The PDK used here is ASAP7 with modified .lib files: the timing, capacitance and power values were changed, while the .lef, .gds and wire RC files are unchanged. All results below are for the modified .lib, and differ from what the original PDK gives.

### config.mk
export PLATFORM = asap7
export DESIGN_NAME = mem_port_arbiter
export DESIGN_NICKNAME = d
export VERILOG_FILES = /design/src/rtl/mem_port_arbiter.sv
export SDC_FILE = /design/constraint.sdc
export NUM_CORES = 1
export LEC_CHECK = 0
export BC_NLDM_LIB_FILES = /design/modified/asap7sc7p5t_AO_RVT_FF_nldm_211120.lib /design/modified/asap7sc7p5t_INVBUF_RVT_FF_nldm_220122.lib /design/modified/asap7sc7p5t_OA_RVT_FF_nldm_211120.lib /design/modified/asap7sc7p5t_SIMPLE_RVT_FF_nldm_211120.lib /design/modified/asap7sc7p5t_SEQ_RVT_FF_nldm_220123.lib
export BUFFER_PORTS_ARGS = -buffer_cell BUFx2_ASAP7_75t_R
export CAP_MARGIN = 0
export CORE_AREA = 1 1 16.2 16.4
export CORNER = BC
export CTS_BUF_LIST = BUFx2_ASAP7_75t_R BUFx4_ASAP7_75t_R BUFx8_ASAP7_75t_R
export CTS_CLUSTER_DIAMETER = 30
export DETAILED_ROUTE_END_ITERATION = 10
export DIE_AREA = 0 0 17.2 17.4
export GPL_TIMING_DRIVEN = 0
export SYNTH_ARGS = -nofsm -noshare
export SYNTH_HDL_FRONTEND = slang
export SYNTH_SLANG_ARGS = --single-unit
### constraint.sdc
# times in ps, capacitances in fF
create_clock -name clk -period 450 [get_ports clk]
set_input_delay 67.5 -clock clk [delete_from_list [all_inputs] [get_ports clk]]
set_output_delay 67.5 -clock clk [all_outputs]
set_load 5 [all_outputs]
### src/rtl/mem_port_arbiter.sv
// mem_port_arbiter
//   Shares one data-memory port between instruction fetch (IF, read-only)
//   and the memory stage (D, loads and stores). Only one transaction may be
//   outstanding. D has fixed priority, but IF is forced to win once it has
//   lost STARVE_LIMIT contested cycles in a row.
//
// Handshake semantics (all three request channels):
//   A requester raises req and holds req plus its fields stable until its
//   gnt is seen high in the same cycle. A memory request is accepted on a
//   cycle where mem_req && mem_gnt. Exactly one mem_rvalid comes back per
//   accepted request, no earlier than the following cycle, and it is routed
//   to the owner as a one-cycle rvalid pulse. For a store, rvalid is the ack.
//
// Ports:
//   clk, n_reset                    clock, async active-low reset
//   if_req/if_addr                  IF read request
//   if_gnt/if_rvalid/if_rdata       IF accept and response
//   d_req/d_we/d_addr/d_wdata/d_be  D request
//   d_gnt/d_rvalid/d_rdata          D accept and response
//   mem_*                           memory-side request and response
//   busy                            a transaction is outstanding
//   dbg_state, dbg_starve_cnt       FSM state and starvation counter
module mem_port_arbiter #(
    parameter int ADDR_W       = 48,
    parameter int DATA_W       = 64,
    parameter int STARVE_LIMIT = 4,
    localparam int BE_W  = DATA_W / 8,
    localparam int CNT_W = $clog2(STARVE_LIMIT + 1)
) (
    input  logic              clk,
    input  logic              n_reset,
    input  logic              if_req,
    input  logic [ADDR_W-1:0] if_addr,
    output logic              if_gnt,
    output logic              if_rvalid,
    output logic [DATA_W-1:0] if_rdata,
    input  logic              d_req,
    input  logic              d_we,
    input  logic [ADDR_W-1:0] d_addr,
    input  logic [DATA_W-1:0] d_wdata,
    input  logic [BE_W-1:0]   d_be,
    output logic              d_gnt,
    output logic              d_rvalid,
    output logic [DATA_W-1:0] d_rdata,
    output logic              mem_req,
    output logic              mem_we,
    output logic [ADDR_W-1:0] mem_addr,
    output logic [DATA_W-1:0] mem_wdata,
    output logic [BE_W-1:0]   mem_be,
    input  logic              mem_gnt,
    input  logic              mem_rvalid,
    input  logic [DATA_W-1:0] mem_rdata,
    output logic              busy,
    output logic [1:0]        dbg_state,
    output logic [CNT_W-1:0]  dbg_starve_cnt
);

    typedef enum logic [1:0] {
        IDLE    = 2'd0,
        WAIT_IF = 2'd1,
        WAIT_D  = 2'd2
    } state_t;

    localparam logic [CNT_W-1:0] LIMIT = CNT_W'(STARVE_LIMIT);

    state_t           state;
    logic [CNT_W-1:0] starve_cnt;
    logic             force_if;
    logic             sel_if;
    logic             sel_d;

    // Selection is only meaningful in IDLE; gating with n_reset keeps every
    // output at zero while reset is held even though the paths are
    // combinational from the requester inputs.
    always_comb begin
        force_if = (starve_cnt == LIMIT) && if_req;
        sel_if   = n_reset && (state == IDLE) && (force_if || (!d_req && if_req));
        sel_d    = n_reset && (state == IDLE) && !force_if && d_req;
    end

    always_comb begin
        mem_req   = sel_if || sel_d;
        mem_we    = sel_d && d_we;
        mem_addr  = '0;
        mem_wdata = '0;
        mem_be    = '0;
        if (sel_d) begin
            mem_addr  = d_addr;
            mem_wdata = d_wdata;
            mem_be    = d_be;
        end else if (sel_if) begin
            mem_addr  = if_addr;
            mem_be    = {BE_W{1'b1}};
        end
    end

    always_comb begin
        if_gnt    = sel_if && mem_gnt;
        d_gnt     = sel_d && mem_gnt;
        // A response in IDLE (including one left over from a request that
        // reset aborted) matches neither wait state and is dropped here.
        if_rvalid = n_reset && (state == WAIT_IF) && mem_rvalid;
        d_rvalid  = n_reset && (state == WAIT_D) && mem_rvalid;
        if_rdata  = if_rvalid ? mem_rdata : '0;
        d_rdata   = d_rvalid ? mem_rdata : '0;
        busy      = n_reset && (state != IDLE);
    end

    assign dbg_state      = state;
    assign dbg_starve_cnt = starve_cnt;

    always_ff @(posedge clk or negedge n_reset) begin
        if (!n_reset) begin
            state      <= IDLE;
            starve_cnt <= '0;
        end else begin
            case (state)
                IDLE: begin
                    if (if_gnt) begin
                        state      <= WAIT_IF;
                        starve_cnt <= '0;
                    end else begin
                        if (d_gnt) state <= WAIT_D;
                        // A contested loss counts even when memory stalls.
                        if (if_req && sel_d && starve_cnt != LIMIT)
                            starve_cnt <= starve_cnt + 1'b1;
                    end
                end
                WAIT_IF, WAIT_D: begin
                    if (mem_rvalid) state <= IDLE;
                end
                default: state <= IDLE;
            endcase
        end
    end

endmodule

### asap7_excerpts/config.mk
# Excerpt of asap7/config.mk
# The design's config.mk overrides what is set with ?=.
export DONT_USE_CELLS          = *x1p*_ASAP7* *xp*_ASAP7*
export DONT_USE_CELLS          += SDF* ICG*
export IO_PLACER_H             ?= M4
export IO_PLACER_V             ?= M5
export PLACE_DENSITY ?= 0.60
export MIN_ROUTING_LAYER       ?= M2
export MIN_CLK_ROUTING_LAYER   ?= M4
export MAX_ROUTING_LAYER       ?= M7
### asap7_excerpts/tech.lef
# Excerpt of asap7/lef/asap7_tech_1x_201209.lef
LAYER M2
  TYPE ROUTING ;
  DIRECTION HORIZONTAL ;
  WIDTH 0.018 ;
  PITCH 0.045 0.036 ;
END M2
LAYER M3
  TYPE ROUTING ;
  DIRECTION VERTICAL ;
  PITCH 0.036 ;
  WIDTH 0.018 ;
END M3
LAYER M4
  TYPE ROUTING ;
  DIRECTION HORIZONTAL ;
  PITCH 0.048 ;
  WIDTH 0.024 ;
END M4
LAYER M5
  TYPE ROUTING ;
  DIRECTION VERTICAL ;
  PITCH 0.048 ;
  WIDTH 0.024 ;
END M5
LAYER M6
  TYPE ROUTING ;
  DIRECTION HORIZONTAL ;
  PITCH 0.064 ;
  WIDTH 0.032 ;
END M6
LAYER M7
  TYPE ROUTING ;
  DIRECTION VERTICAL ;
  PITCH 0.064 ;
  WIDTH 0.032 ;
  TYPE ROUTING ;
  DIRECTION VERTICAL ;
END M7
# Excerpt of asap7/lef/asap7sc7p5t_28_R_1x_220121a.lef
SITE asap7sc7p5t
  CLASS CORE ;
  SIZE 0.054 BY 0.270 ;
END asap7sc7p5t
### asap7_excerpts/setRC.tcl
# Excerpt of asap7/setRC.tcl
# kohm/um and fF/um, for estimates until the routed wires are extracted.
set_layer_rc -layer M2 -resistance 4.62311E-02 -capacitance 1.84542E-01
set_layer_rc -layer M3 -resistance 3.63251E-02 -capacitance 1.53955E-01
set_layer_rc -layer M4 -resistance 2.03083E-02 -capacitance 1.89434E-01
set_layer_rc -layer M5 -resistance 1.93005E-02 -capacitance 1.71593E-01
set_layer_rc -layer M6 -resistance 1.18619E-02 -capacitance 1.76146E-01
set_layer_rc -layer M7 -resistance 1.25311E-02 -capacitance 1.47030E-01
set_wire_rc -signal -resistance 3.23151E-02 -capacitance 1.73323E-01
set_wire_rc -clock -resistance 5.13971E-02 -capacitance 1.44549E-01
### asap7_excerpts/modified/cells.lib
/* Modified .lib (not the original ASAP7 values) */
/* An excerpt, not the whole library; the values are the modified ones that the flow read. Cells:
   for some kinds of gate, the type with the most total area after synthesis of the first run. It
   also covers part of the worst setup path after synthesis of the first run. Delay tables are given
   for some arcs of that path, cut to the rows and columns near its slews and loads. Of an arc's
   conditions, only those that set its delay on the path are kept. Further tables are examples, with
   their first few index points only. Units and nominal conditions, the same in each file, are given
   once. Other cells, attributes and tables are omitted. */
/* /design/modified/asap7sc7p5t_AO_RVT_FF_nldm_211120.lib (modified) */
library (asap7sc7p5t_AO_RVT_FF_nldm_211120) {
  delay_model : table_lookup;
  capacitive_load_unit (1,ff);
  leakage_power_unit : "1pW";
  time_unit : "1ps";
  voltage_unit : "1V";
  input_threshold_pct_fall : 50;
  input_threshold_pct_rise : 50;
  nom_voltage : 0.77;
  output_threshold_pct_fall : 50;
  output_threshold_pct_rise : 50;
  slew_lower_threshold_pct_fall : 10;
  slew_lower_threshold_pct_rise : 10;
  slew_upper_threshold_pct_fall : 90;
  slew_upper_threshold_pct_rise : 90;
  lu_table_template (delay_template_7x7_x1) {
    variable_1 : input_net_transition;
    variable_2 : total_output_net_capacitance;
  }
  power_lut_template (power_template_7x7_x1) {
    variable_1 : input_transition_time;
    variable_2 : total_output_net_capacitance;
  }
  cell (AO32x1_ASAP7_75t_R) {
    area : 0.11664;
    leakage_power () {
      value : 152.373;
    }
    pin (Y) {
      direction : output;
      function : "(A1 * A2 * A3) + (B1 * B2)";
      timing () {
        related_pin : "B2";
        timing_sense : positive_unate;
        timing_type : combinational;
        when : "(A1 * A2 * !A3 * B1)";
        cell_fall (delay_template_7x7_x1) {
          index_1 ("5, 10, 20");
          index_2 ("0.72, 1.44, 2.88");
          values ( \
            "24.0915, 26.9401, 31.6778", \
            "25.7191, 28.5789, 33.3049", \
            "29.3303, 32.1668, 36.916" \
          );
        }
      }
      internal_power () {
        related_pin : "B2";
        when : "(!A1 * !A2 * !A3 * B1)";
        rise_power (power_template_7x7_x1) {
          index_1 ("5, 10");
          index_2 ("0.72, 1.44, 2.88");
          values ( \
            "0.0715699, 0.0741736, 0.0771282", \
            "0.0695332, 0.0719549, 0.0748869" \
          );
        }
      }
    }
    pin (A1) {
      direction : input;
      capacitance : 0.450306;
    }
    pin (A2) {
      direction : input;
      capacitance : 0.380487;
    }
    pin (A3) {
      direction : input;
      capacitance : 0.419133;
    }
    pin (B1) {
      direction : input;
      capacitance : 0.393586;
    }
    pin (B2) {
      direction : input;
      capacitance : 0.358902;
    }
  }
}
/* /design/modified/asap7sc7p5t_INVBUF_RVT_FF_nldm_220122.lib (modified) */
library (asap7sc7p5t_INVBUF_RVT_FF_nldm_211120) {
  lu_table_template (delay_template_7x7_x1) {
    variable_1 : input_net_transition;
    variable_2 : total_output_net_capacitance;
  }
  power_lut_template (power_template_7x7_x1) {
    variable_1 : input_transition_time;
    variable_2 : total_output_net_capacitance;
  }
  cell (BUFx2_ASAP7_75t_R) {
    area : 0.0729;
    leakage_power () {
      value : 99.1556;
    }
    pin (Y) {
      direction : output;
      function : "A";
      timing () {
        related_pin : "A";
        timing_sense : positive_unate;
        timing_type : combinational;
        cell_fall (delay_template_7x7_x1) {
          index_1 ("5, 10, 20");
          index_2 ("1.44, 2.88, 5.76");
          values ( \
            "13.663, 15.9176, 19.8094", \
            "15.3337, 17.59, 21.4519", \
            "18.5218, 20.787, 24.6517" \
          );
        }
      }
      internal_power () {
        related_pin : "A";
        rise_power (power_template_7x7_x1) {
          index_1 ("5, 10");
          index_2 ("1.44, 2.88, 5.76");
          values ( \
            "0.119413, 0.124862, 0.130646", \
            "0.115838, 0.120583, 0.12609" \
          );
        }
      }
    }
    pin (A) {
      direction : input;
      capacitance : 0.461634;
    }
  }
  cell (INVx1_ASAP7_75t_R) {
    area : 0.04374;
    leakage_power () {
      value : 77.3004;
    }
    pin (Y) {
      direction : output;
      function : "!A";
    }
    pin (A) {
      direction : input;
      capacitance : 0.608507;
    }
  }
  cell (INVx2_ASAP7_75t_R) {
    area : 0.05832;
    pin (Y) {
      direction : output;
      function : "!A";
      timing () {
        related_pin : "A";
        timing_sense : negative_unate;
        timing_type : combinational;
        cell_fall (delay_template_7x7_x1) {
          index_1 ("20, 40");
          index_2 ("2.88, 5.76, 11.52, 23.04");
          values ( \
            "18.6083, 26.7454, 39.7095, 64.9453", \
            "23.8665, 34.7314, 51.0007, 77.2125" \
          );
        }
      }
    }
    pin (A) {
      direction : input;
      capacitance : 1.1752;
    }
  }
}
/* /design/modified/asap7sc7p5t_OA_RVT_FF_nldm_211120.lib (modified) */
library (asap7sc7p5t_OA_RVT_FF_nldm_211120) {
  lu_table_template (delay_template_7x7_x1) {
    variable_1 : input_net_transition;
    variable_2 : total_output_net_capacitance;
  }
  cell (OA21x2_ASAP7_75t_R) {
    area : 0.10206;
    leakage_power () {
      value : 157.463;
    }
    pin (Y) {
      direction : output;
      function : "(A1 * B) + (A2 * B)";
      timing () {
        related_pin : "A1";
        timing_sense : positive_unate;
        timing_type : combinational;
        cell_rise (delay_template_7x7_x1) {
          index_1 ("5, 10, 20");
          index_2 ("1.44, 2.88");
          values ( \
            "22.2499, 25.85", \
            "24.329, 27.9298", \
            "28.3151, 31.8788" \
          );
        }
      }
    }
    pin (A1) {
      direction : input;
      capacitance : 0.525603;
    }
    pin (A2) {
      direction : input;
      capacitance : 0.551216;
    }
    pin (B) {
      direction : input;
      capacitance : 0.540873;
    }
  }
}
/* /design/modified/asap7sc7p5t_SIMPLE_RVT_FF_nldm_211120.lib (modified) */
library (asap7sc7p5t_SIMPLE_RVT_FF_nldm_250407) {
  lu_table_template (delay_template_7x7) {
    variable_1 : input_net_transition;
    variable_2 : total_output_net_capacitance;
  }
  power_lut_template (power_template_7x7) {
    variable_1 : input_transition_time;
    variable_2 : total_output_net_capacitance;
  }
  cell (AND2x2_ASAP7_75t_R) {
    area : 0.08748;
    cell_leakage_power : 209.282;
    leakage_power () {
      value : 209.282;
    }
    pin (Y) {
      direction : output;
      function : "(A * B)";
      internal_power () {
        related_pin : "B";
        rise_power (power_template_7x7) {
          index_1 ("5, 10, 20");
          index_2 ("1.44, 2.88, 5.76");
          values ( \
            "0.311836, 0.322249, 0.332272", \
            "0.307121, 0.316223, 0.32726", \
            "0.301187, 0.306817, 0.318639" \
          );
        }
      }
    }
    pin (A) {
      direction : input;
      capacitance : 0.559872;
    }
    pin (B) {
      direction : input;
      capacitance : 0.571241;
    }
  }
  cell (AND3x2_ASAP7_75t_R) {
    area : 0.10206;
    pin (Y) {
      direction : output;
      function : "(A * B * C)";
      timing () {
        related_pin : "B";
        timing_sense : positive_unate;
        timing_type : combinational;
        cell_fall (delay_template_7x7) {
          index_1 ("10, 20");
          index_2 ("2.88, 5.76");
          values ( \
            "21.7658, 26.6767", \
            "25.901, 30.8333" \
          );
        }
      }
    }
    pin (A) {
      direction : input;
      capacitance : 0.647585;
    }
    pin (B) {
      direction : input;
      capacitance : 0.606212;
    }
    pin (C) {
      direction : input;
      capacitance : 0.639063;
    }
  }
  cell (NOR2x1_ASAP7_75t_R) {
    area : 0.08748;
    cell_leakage_power : 91.7458;
    leakage_power () {
      value : 91.7458;
    }
    pin (Y) {
      direction : output;
      function : "(!A * !B)";
      timing () {
        related_pin : "A";
        timing_sense : negative_unate;
        timing_type : combinational;
        cell_rise (delay_template_7x7) {
          index_1 ("5, 10");
          index_2 ("0.72, 1.44");
          values ( \
            "8.16867, 10.443", \
            "9.63594, 11.9828" \
          );
        }
      }
    }
    pin (A) {
      direction : input;
      capacitance : 0.958707;
    }
    pin (B) {
      direction : input;
      capacitance : 0.971687;
    }
  }
  cell (OR4x1_ASAP7_75t_R) {
    area : 0.10206;
    cell_leakage_power : 73.0704;
    leakage_power () {
      value : 73.0704;
    }
    pin (Y) {
      direction : output;
      function : "(A) + (B) + (C) + (D)";
      timing () {
        related_pin : "A";
        timing_sense : positive_unate;
        timing_type : combinational;
        cell_fall (delay_template_7x7) {
          index_1 ("20, 40, 80, 160");
          index_2 ("0.72, 1.44");
          values ( \
            "43.7805, 48.708", \
            "52.1697, 57.2708", \
            "64.7676, 69.8282", \
            "84.2552, 89.5786" \
          );
        }
      }
    }
    pin (A) {
      direction : input;
      capacitance : 0.597806;
    }
    pin (B) {
      direction : input;
      capacitance : 0.558417;
    }
    pin (C) {
      direction : input;
      capacitance : 0.557224;
    }
    pin (D) {
      direction : input;
      capacitance : 0.573703;
    }
  }
  cell (TIEHIx1_ASAP7_75t_R) {
    area : 0.04374;
    cell_leakage_power : 1.59997;
    leakage_power () {
      value : 1.59997;
    }
    pin (H) {
      direction : output;
      function : "1";
    }
  }
}
/* /design/modified/asap7sc7p5t_SEQ_RVT_FF_nldm_220123.lib (modified) */
library (asap7sc7p5t_SEQ_RVT_FF_nldm_220123) {
  lu_table_template (delay_template_7x7) {
    variable_1 : input_net_transition;
    variable_2 : total_output_net_capacitance;
  }
  cell (DFFASRHQNx1_ASAP7_75t_R) {
    area : 0.37908;
    leakage_power () {
      value : 335.581;
    }
    pin (QN) {
      direction : output;
      function : "IQN";
      timing () {
        related_pin : "CLK";
        timing_sense : non_unate;
        timing_type : rising_edge;
        cell_rise (delay_template_7x7) {
          index_1 ("5, 10");
          index_2 ("1.44, 2.88, 5.76");
          values ( \
            "46.9519, 53.7143, 64.9407", \
            "48.7212, 55.4867, 66.7109" \
          );
        }
      }
    }
    pin (CLK) {
      direction : input;
      capacitance : 0.382396;
    }
    pin (D) {
      direction : input;
      capacitance : 0.473806;
    }
    pin (RESETN) {
      direction : input;
      capacitance : 0.610211;
    }
    pin (SETN) {
      direction : input;
      capacitance : 0.88499;
    }
    ff (IQN,IQNN) {
      clear : "!SETN";
      clocked_on : "CLK";
      next_state : "!D";
      preset : "!RESETN";
    }
  }
}
The following results are with the modified .lib, not the original.
; Word level (Yosys, flattened, before mapping)
; Cells that the tools add are included.
; W data, S select, Z words.
[word_totals]
register_bits = 5
wordCells = 48
[op_classes]
n_reduce_logical = 26
n_mux = 13
eq_ne = 6
n_addsub = 1
[ops]
columns = op, count
row1 = $mux W64, 3
row2 = $mux W48, 2
row3 = $logic_and A1 B1 Y1, 16
row4 = $mux W8, 2
row5 = $mux W2, 3
row6 = $mux W3, 2
row7 = $ne A3 B3 Y1 const B, 2
row8 = $pmux W2 S2, 1
row9 = $reduce_and A2 Y1, 2
row10 = $reduce_bool A2 Y1, 2
row11 = $add A3 B1 Y3 const B, 1
row12 = $eq A3 B3 Y1 const B, 1
row13 = $eq A2 B1 Y1 const B, 1
row14 = $eq A2 B2 Y1 const B, 1
row15 = $logic_not A1 Y1, 2
row16 = $logic_not A2 Y1, 1
row17 = $logic_or A1 B1 Y1, 2
row18 = $ne A2 B2 Y1 const B, 1
row19 = $reduce_or A2 Y1, 1

; Depth between registers and ports, before layout
; Gate-level depths: netlist of the first run.
[depth]
word_depth = 9
mapped_depth = 7
ltp_nobuf = 4

; Worst setup path before layout of the first run
; Ideal clock, no wire load.
[synth_path]
kind = flip-flop to output port
start = register starve_cnt[1] (netlist: dbg_starve_cnt[1])
end = output mem_addr[39]
t_required_ps = 382.5
t_arrival_ps = 243.0
path_stages_with_launch = 7
slack_ps = 139.5
path_buffers = 2
cell_sequence = DFFASRHQNx1 > INVx2 > OR4x1 > AND3x2 > BUFx2 > AO32x1 > BUFx2
[synth_between]
elab_chain_len = 6
word_cells_on_any_way = 9
[synth_rtl]
columns = element, line_no
row1 = from (decl), 67  ; logic [CNT_W-1:0] starve_cnt;
row2 = from (signal assigned), 126  ; starve_cnt <= starve_cnt + 1'b1;
row3 = $eq A3 B3 Y1 *, 76  ; force_if = (starve_cnt == LIMIT) && if_req;
row4 = $logic_and A1 B1 Y1 *, 76
row5 = $logic_or A1 B1 Y1 or $logic_not A1 Y1 (tied branches), "77, 78"
row6 = $logic_and A1 B1 Y1 (on tied branches), "77, 78"
row7 = $mux W48 or $logic_and A1 B1 Y1 (tied branches), "91, 78"
row8 = $mux W48 *, 87  ; if (sel_d) begin
row9 = to (decl), 47  ; output logic [ADDR_W-1:0] mem_addr,
; Every way passes the cells marked *; elsewhere a longest branch is shown, timed or not.

; Worst setup path in the final report of the first run
[layout_path]
start = register starve_cnt[1] (netlist: dbg_starve_cnt[1])
end = output mem_addr[33]
; The elaborated chain is that of the path after synthesis.

; Use of the excerpt's cells after synthesis of the first run
[synth_cell_usage]
columns = lib_cell, count, total_area_um2
row1 = AND2x2, 195, 17.059
row2 = AO32x1, 49, 5.715
row3 = BUFx2, 73, 5.322
row4 = DFFASRHQNx1, 5, 1.895
row5 = OA21x2, 4, 0.408
row6 = INVx1, 5, 0.219
row7 = NOR2x1, 2, 0.175
row8 = INVx2, 2, 0.117
row9 = AND3x2, 1, 0.102
row10 = OR4x1, 1, 0.102
row11 = TIEHIx1, 1, 0.044
row12 = types not in the excerpt (12), 40, 4.126
row13 = total, 378, 35.284

; Slew, load and delay along the worst setup path after synthesis of the first run
; Ideal clock, no wire load.
[synth_launch]
kind = flip-flop to output port
launch_clock_arrival_ps = 0.0
[synth_arcs]
columns = lib_cell, pins, edge_in_out, in_slew_ps, load_cap_fF, arc_delay_ps
row1 = DFFASRHQNx1, CLK -> QN, rise -> rise, 0.0, 4.12, 56.8
row2 = INVx2, A -> Y, rise -> fall, 40.0, 7.65, 40.1
row3 = OR4x1, A -> Y, fall -> fall, 50.9, 0.60, 54.7
row4 = AND3x2, B -> Y, fall -> fall, 17.3, 3.46, 25.8
row5 = BUFx2, A -> Y, fall -> fall, 15.2, 3.55, 20.2
row6 = AO32x1, B2 -> Y, fall -> fall, 12.4, 0.46, 25.6
row7 = BUFx2, A -> Y, fall -> fall, 8.7, 5.00, 20.0
[synth_path_end]
t_arrival_ps = 243.0
t_required_ps = 382.5
slack_ps = 139.5

The following results are with the modified .lib, not the original.
==> flow_summary.toml, run 1 <==
[power]
total_power_uw = 261.6
leakagePower_nw = 84.38
powerDensity_mw_per_mm2 = 3469
peakVddDrop_v = 0.001037

[clocking]
insertion_delay_ps = 34
post-cts-setup-buffers = 0
clock_sinks = 5
numCtsBuffers = 3
root_buffer = "BUFx4"
cts-htree-levels = 1
path_clk_slew_ps = 8
cts_tree = "built"
ctsResizeCount = 0
clk_path_buf_depth = 2
holdBufCountCts = 0

[timing]
hold_violations = 0
fin_setup_tns_ps = 0
fin_crit_sh_pct = 79.51
fmax_mhz = 2795
worst_pin_slew_ps = 72.47
slew-limit-headroom_pct = 77.35
setup_viol = 0
maxSlewViolCount = 0
clock_skew_ps = 0.5645
setup_ws_ps = 92.22
fin_crit_ps = 357.8
rsz0062_at_grt = "no"

[drt]
routed_via_density = 5.835
drc = 0
ant_nets = 0
firstDrtPassIters = 4
wl_um = 2346
drt_iter0_markers = 135
vias = 5812
wire_per_inst_um = 2.355

[yosys]
ys_warn_count = 1
ys_ff_latch = 5
syn-cell-area_um2 = 35.28
ys_seq_area_share_pct = 5.372
synthCells = 378
syn_area_per_cell_um2 = 0.09334
synth_cell_types = 23

[grt]
grt_start_max_net_pins = 11
grt_pass1_vias = 5691
grt_first_pass_wirelength_um = 3306
grt_overflow = 0
grt_usage_pct = 8.808

[final_layout]
design_area_um2 = 75.41
layout_common_cells = "572 x BUFx2, 195 x AND2x2, 49 x AO32x1"
syn_to_final_growth_pct = 113.7
fin_nets = 1124
drive_gt1_share_pct = 90.16
layout_commonest_cell = "BUFx2"
antenna_cells = 0

[die]
fp.dieW_um = 17.20
die_area_um2 = 299.3
coreArea_um2 = 229.4
start_util_pct = 15.38
die-height_um = 17.40
io_pins = 499
rows = 56

[run_status]
status = "completed"

[placement]
port_buffers = 498
dp_hpwl_um = 2131
placed_area_um2 = 75.03
place_congestion = 0.6517
place_ws_ps = 126.1

[setup_path]
crit_buf_inv = 4
cp-end-kind = "primary output"
crit_family = "buffers and inverters"
worstSetupPathType = "register to primary output"
cp_slowest_cell = "DFFASRHQNx1"
cp-start-kind = "register"
cp.required_ps = 383
crit_path_max_incr_delay_ps = 62
arrival_ps = 290
cp_max_fo = 10
timing.critical_path.mode_cell = "BUFx2"
path_cells = "INVx2 -> OR4x1 -> AND3x2 -> BUFx2 -> AO32x1 -> BUFx2 -> BUFx2"

[flow_run]
drv_cap = 0

[hold_path]
min-delay-path-class = "primary input to asynchronous set/reset pin"
## report_power, final
group          switching (mW)  leakage, nW  internal [mW]  total (mW)
registers             0.00535        0.975         0.0177      0.0230
clock network         0.00565        0.310        0.00985      0.0155
logic                   0.149         83.1         0.0737       0.223
## metrics by stage
step / hold slack, ps / std cells / utilization [%]
after CTS: 29.35 / 996 / 32.87
after detailed placement: 70.69 / 992 / 32.70
final: 29.46 / 996 / 32.87
after floorplan: 47.89 / 382 / -
after global routing: 29.29 / 996 / 32.87
after global placement: 70.81 / 992 / 32.70
## per-layer routing
layer	global-route usage, %	wire [µm]	vias up	share of wire (%)
M4	7.432	459	232	20
M7	0	0	-	0
M3	15.30	911	683	39
M6	0	0	0	0
M5	4.876	226	0	9.6
M2	16.29	749	2665	32
M1	-	-	2232	-
## final timing paths
check	start	to	slack, ps	cells past startpoint
max in group asynchronous	n_reset	dbg_starve_cnt[0]	410	1
max reg2reg	dbg_starve_cnt[1]	dbg_state[1]	218	6
max	dbg_starve_cnt[1]	mem_addr[33]	92	7
min reg2reg	dbg_starve_cnt[0]	dbg_starve_cnt[0]	73	3
min	n_reset	dbg_state[0]	29	1
min in group clk	d_req	dbg_starve_cnt[1]	55	2
## state kept, by name, indices dropped and copies added, names as in the netlist
register / flops
dbg_starve_cnt: 3
dbg_state: 2
## final cells by class
| class | instances | area (µm²) |
|---|---|---|
| Multi-Input combinational cell | 276 | 26.03 |
| Timing Repair Buffer | 498 | 36.30 |
| Fill cell | 1171 | 154.0 |
| Inverter | 8 | 0.4228 |
| Tap cell | 112 | 3.266 |
| Tie cell | 5 | 0.2187 |
| Sequential cell | 5 | 1.895 |
| Clock buffer | 4 | 0.3791 |
| Buffer | 88 | 6.896 |
## cell usage after synthesis
library cell / instances / share of area (%)
AND3x2: 1 / 0.29
INVx2: 2 / 0.33
BUFx6f: 1 / 0.41
AO33x2: 1 / 0.41
AND4x1: 3 / 0.87
DFFASRHQNx1: 5 / 5.4
NOR2x1: 2 / 0.50
AND3x1: 3 / 0.74
OA21x2: 4 / 1.2
AO21x1: 12 / 3.0
BUFx4f: 7 / 2.3
TIEHIx1: 1 / 0.12
OA211x2: 2 / 0.66
AND5x1: 1 / 0.33
INVx1: 5 / 0.62
AO32x1: 49 / 16
BUFx2: 73 / 15
AND2x2: 195 / 48
OR4x1: 1 / 0.29
OAI21x1: 1 / 0.33
INVx4: 1 / 0.25
BUFx3: 7 / 1.7
AO31x2: 1 / 0.66
## kinds of logic after synthesis
kind of cell	after synthesis	share of synthesized area, %
other	1	0.1240
AO/OA/AOI/OAI	70	22.40
AND/OR/NAND/NOR	206	51.36
flip-flops	5	5.372
buffers and inverters	96	20.74
Power figures use the tool's default switching activity.
==> inputs of run 2 (changes only) <==
- clock period: 450 -> 345 ps (I/O delays scaled with it)
The following results are with the modified .lib, not the original.
==> flow_summary.toml, run 2 (synthesized netlist as in run 1, its figures left out) <==
[setup_path]
cp_max_fo = 10
cp.required_ps = 293
path_cells = "INVx2 -> OR4x1 -> AND3x2 -> BUFx2 -> AO32x1 -> BUFx2 -> BUFx2"
arrival_ps = 272
crit_path_max_incr_delay_ps = 62
cp-start-kind = "register"
timing.critical_path.mode_cell = "BUFx2"
cp-end-kind = "primary output"
worstSetupPathType = "register to primary output"
cp_slowest_cell = "DFFASRHQNx1"

[power]
powerDensity_mw_per_mm2 = 4548
p_seq_share_pct = 8.7
clkPwrFrac_pct = 5.9
leakagePower_nw = 84.48
power_switching_uw = 209.9
total_power_uw = 343.3
swShare_pct = 61.12
combPwrFrac_pct = 85.4
p_int_uw = 133.4
peakVddDrop_v = 0.001451

[flow_run]
drv_cap = 0

[drt]
wl_um = 2351
wire_per_inst_um = 2.358
wl_m4_um = 448
firstDrtPassIters = 4
wl_m3_um = 918
wl_m2_um = 760
drc = 0
drt_iter0_markers = 131
ant_nets = 0
vias = 5795
routed_via_density = 5.812

[final_layout]
antenna_cells = 0
fillers = 1172
drive_gt1_share_pct = 90.17
layout_commonest_cell = "BUFx2"
fin_nets = 1125
stdcell_count = 997
largest_reg_flops = 3
layout_common_cells = "572 x BUFx2, 195 x AND2x2, 49 x AO32x1"
syn_to_final_growth_pct = 114.0

[placement]
dp_hpwl_um = 2131
port_buffers = 498
place_ws_ps = 36.89
dp.cells = 992
place_congestion = 0.6517

[timing]
fin_crit_ps = 323.4
setup_ws_ps = 21.63
fmax_mhz = 3092
fin_setup_tns_ps = 0
setup_viol = 0
clock_skew_ps = 0.5636
worst_pin_slew_ps = 73.28
slew-limit-headroom_pct = 77.10
fin_crit_sh_pct = 93.73
hold_violations = 0
rsz0062_at_grt = "no"
maxSlewViolCount = 0

[die]
die_area_um2 = 299.3
fp.dieW_um = 17.20
start_util_pct = 15.38
rows = 56
coreArea_um2 = 229.4
io_pins = 499
die-height_um = 17.40

[clocking]
ctsResizeCount = 0
clk_path_buf_depth = 2
insertion_delay_ps = 34
root_buffer = "BUFx4"
path_clk_slew_ps = 8
clock_sinks = 5
cts_tree = "built"
holdBufCountCts = 0
cts-htree-levels = 1
numCtsBuffers = 3

[grt]
grt_usage_pct = 8.810
grt_pass1_vias = 5698
grt_first_pass_wirelength_um = 3307
grt_overflow = 0
grt_start_max_net_pins = 11

[run_status]
status = "completed"

[hold_path]
min-delay-path-class = "primary input to asynchronous set/reset pin"
==> run 2: cell types whose count changed in the layout (fill, tap and decap cells not counted), sizes merged <==
cell / change
BUF: +1
==> run 2: layer usage <==
metal	vias to the layer above	GRT usage (%)	part of all wire [%]
M1	2234	-	-
M2	2667	16.29	32
M3	664	15.31	39
M4	230	7.432	19
M5	0	4.876	9.5
M6	0	0	0
M7	-	0	0
==> run 2: worst paths after layout <==
kind | to | start | slack (ps) | cells past startpoint
setup reg to reg | dbg_state[1] | dbg_starve_cnt[1] | 130 | 6
hold / removal | dbg_state[0] | n_reset | 14 | 1
min in group clk | dbg_starve_cnt[1] | d_req | 40 | 2
hold reg to reg | dbg_starve_cnt[0] | dbg_starve_cnt[0] | 73 | 3
setup / recovery | mem_addr[33] | dbg_starve_cnt[1] | 22 | 7
max in group asynchronous | dbg_starve_cnt[0] | n_reset | 321 | 1
==> run 2: power groups by stage <==
stage,combinational [mW],sequential (mW),clock [mW]
floorplan,0.191,0.0291,0
global placement,0.292,0.0303,0
detailed placement,0.292,0.0302,0
CTS,0.296,0.0301,0.0206
global route,0.307,0.0306,0.0219
finish,0.293,0.0300,0.0202
==> run 2: what timing repair did <==
action | in CTS | in global routing
setup endpoints to repair | 7 | 0
setup buffers | 1 | 0
hold endpoints to repair | 0 | 0
==> run 2: layout make-up <==
cell class / count / area [µm²] / share of cell area, %
Buffer: 88 / 6.896 / 9.135
Tap cell: 112 / 3.266 / 4.326
Timing Repair Buffer: 499 / 36.39 / 48.20
Tie cell: 5 / 0.2187 / 0.2897
Inverter: 8 / 0.4228 / 0.5601
Sequential cell: 5 / 1.895 / 2.511
Clock buffer: 4 / 0.3791 / 0.5021
Multi-Input combinational cell: 276 / 26.03 / 34.47
==> run 2: per-stage QoR <==
step,utilization (%),cell area [µm²],hold WS [ps]
CTS,32.91,75.50,13.60
global placement,32.70,75.03,55.06
detailed placement,32.70,75.03,54.94
floorplan,-,35.46,32.14
global route,32.91,75.50,13.54
finish,32.91,75.50,13.71
==> run 2: worst max-delay path: cells and delay by family, from the launching register on <==
| family | cells | cell delay (ps) |
|---|---|---|
| flip-flops | 1 | 62 |
| AO/OA/AOI/OAI | 1 | 28 |
| buffers and inverters | 4 | 74 |
| AND/OR/NAND/NOR | 2 | 71 |
==> inputs of run 3 (changes only) <==
- REMOVE_ABC_BUFFERS: unset -> 1
The following results are with the modified .lib, not the original.
==> flow_summary.toml, run 3 (synthesized netlist as in run 1, its figures left out) <==
[drt]
wl_um = 2165
drc = 0
ant_nets = 0
drt_iter0_markers = 140
firstDrtPassIters = 4
vias = 5590
routed_via_density = 6.076
wire_per_inst_um = 2.353

[final_layout]
drive_gt1_share_pct = 89.60
multi_input_area_um2 = 26.39
layout_commonest_cell = "BUFx2"
stdcell_count = 920
antenna_cells = 0
fillers = 1155
largest_reg_flops = 3
fin_util_pct = 30.88
seq_area_um2 = 1.895
fin_nets = 1048
layout_common_cells = "493 x BUFx2, 193 x AND2x2, 49 x AO32x1"
syn_to_final_growth_pct = 100.8

[power]
power_switching_uw = 204.3
p_int_uw = 126.3
swShare_pct = 61.78
combPwrFrac_pct = 85.2
clkPwrFrac_pct = 6.0
powerDensity_mw_per_mm2 = 4665
p_seq_share_pct = 8.8
leakagePower_nw = 82.00
peakVddDrop_v = 0.0009115

[setup_path]
cp-end-kind = "primary output"
arrival_ps = 297
crit_buf_inv = 3
cp_max_fo = 37
cp.required_ps = 293
path_cells = "INVx2 -> AND4x2 -> BUFx16f -> AND2x2 -> BUFx2"
crit_family = "simple AND/OR/NAND/NOR gates"
crit_path_max_incr_delay_ps = 77
worstSetupPathType = "register to primary output"
cp-start-kind = "register"
cp_slowest_cell = "AND4x2"

[grt]
grt_usage_pct = 8.015
grt_first_pass_wirelength_um = 3039
grt_pass1_vias = 5476
grt_overflow = 0
grt_start_max_net_pins = 56

[die]
die-height_um = 17.40
rows = 56
io_pins = 499
die_area_um2 = 299.3
coreArea_um2 = 229.4
start_util_pct = 15.38
fp.dieW_um = 17.20

[clocking]
cts_tree = "built"
clk_path_buf_depth = 2
numCtsBuffers = 3
insertion_delay_ps = 34
path_clk_slew_ps = 8
cts-htree-levels = 1
clock_sinks = 5
root_buffer = "BUFx4"

[placement]
port_buffers = 498
dp.cells = 908
dp_hpwl_um = 1886
place_congestion = 0.5944

[timing]
maxSlewViolCount = 0
fin_setup_tns_ps = -49.08
setup_ws_ps = -3.524
fin_crit_ps = 348.5
fin_crit_sh_pct = 101.0
fmax_mhz = 2869
rsz0062_at_grt = "yes"
worst_pin_slew_ps = 187.0
timing.hold.ws_ps = 13.31
slew-limit-headroom_pct = 41.57
clock_skew_ps = 0.4311
setup_viol = 28
hold_violations = 0

[flow_run]
drv_cap = 0

[hold_path]
min-delay-path-class = "primary input to asynchronous set/reset pin"

[run_status]
status = "complete, but fails checks"
violations = "setup timing"
[run 3: final timing paths]
check | slack (ps) | from | end | depth (start not counted)
max | -4 | dbg_state[1] | d_rdata[15] | 5
min | 13 | n_reset | dbg_starve_cnt[1] | 1
max reg2reg | 102 | dbg_state[1] | dbg_starve_cnt[2] | 4
min reg2reg | 68 | dbg_state[0] | dbg_state[1] | 1
max in group asynchronous | 321 | n_reset | dbg_state[0] | 1
min in group clk | 40 | mem_gnt | dbg_state[1] | 2
[run 3: worst reg2reg max path, stage delays in order (launching register included)]
cell and delay [ps]:
DFFASRHQNx1 59, AND4x2 93, OA21x2 52, OAI21x1 14, AO21x1 20
[run 3: repair_timing]
| action | 4_1_cts | 5_1_grt |
|---|---|---|
| setup endpoints to repair | 120 | 91 |
| pin swaps | 2 | 5 |
| gates resized for setup | 2 | 8 |
| hold buffers | 0 | 0 |
| setup buffers | 4 | 3 |
| cloned | 1 | 0 |
[run 3: metrics by stage]
| stage | area, µm² | setup WS [ps] | power (mW) |
|---|---|---|---|
| 2_1_floorplan | 28.56 | -64.41 | 0.2019 |
| 3_3_place_gp | 68.13 | -91.27 | 0.3053 |
| 3_5_place_dp | 69.44 | -33.08 | 0.3017 |
| 5_1_grt | 70.86 | -13.08 | 0.3452 |
| 6_report | 70.86 | -3.524 | 0.3306 |
| 4_1_cts | 70.39 | 0.3665 | 0.3277 |
[run 3: layout make-up]
cell class | count | share of cell area (%)
repair buffers | 509 | 54.03
multi-input cells | 277 | 37.24
well taps | 112 | 4.609
flip-flops and latches | 5 | 2.675
inverters | 8 | 0.5967
clock buffers | 4 | 0.5350
tie cells | 5 | 0.3086
[run 3: per-layer routing]
metal,wire length (µm),global-route usage (%),vias up
M3,762,11.96,680
M6,0,0,0
M1,-,-,2082
M7,0,0,-
M2,679,15.20,2490
M5,350,6.899,0
M4,372,6.540,338
[run 3: power groups by stage]
stage	logic [mW]	clock network [mW]	registers [mW]
floorplan	0.170	0	0.0323
global placement	0.272	0	0.0333
detailed placement	0.268	0	0.0334
CTS	0.279	0.0201	0.0290
global route	0.295	0.0212	0.0295
finish	0.282	0.0199	0.0290
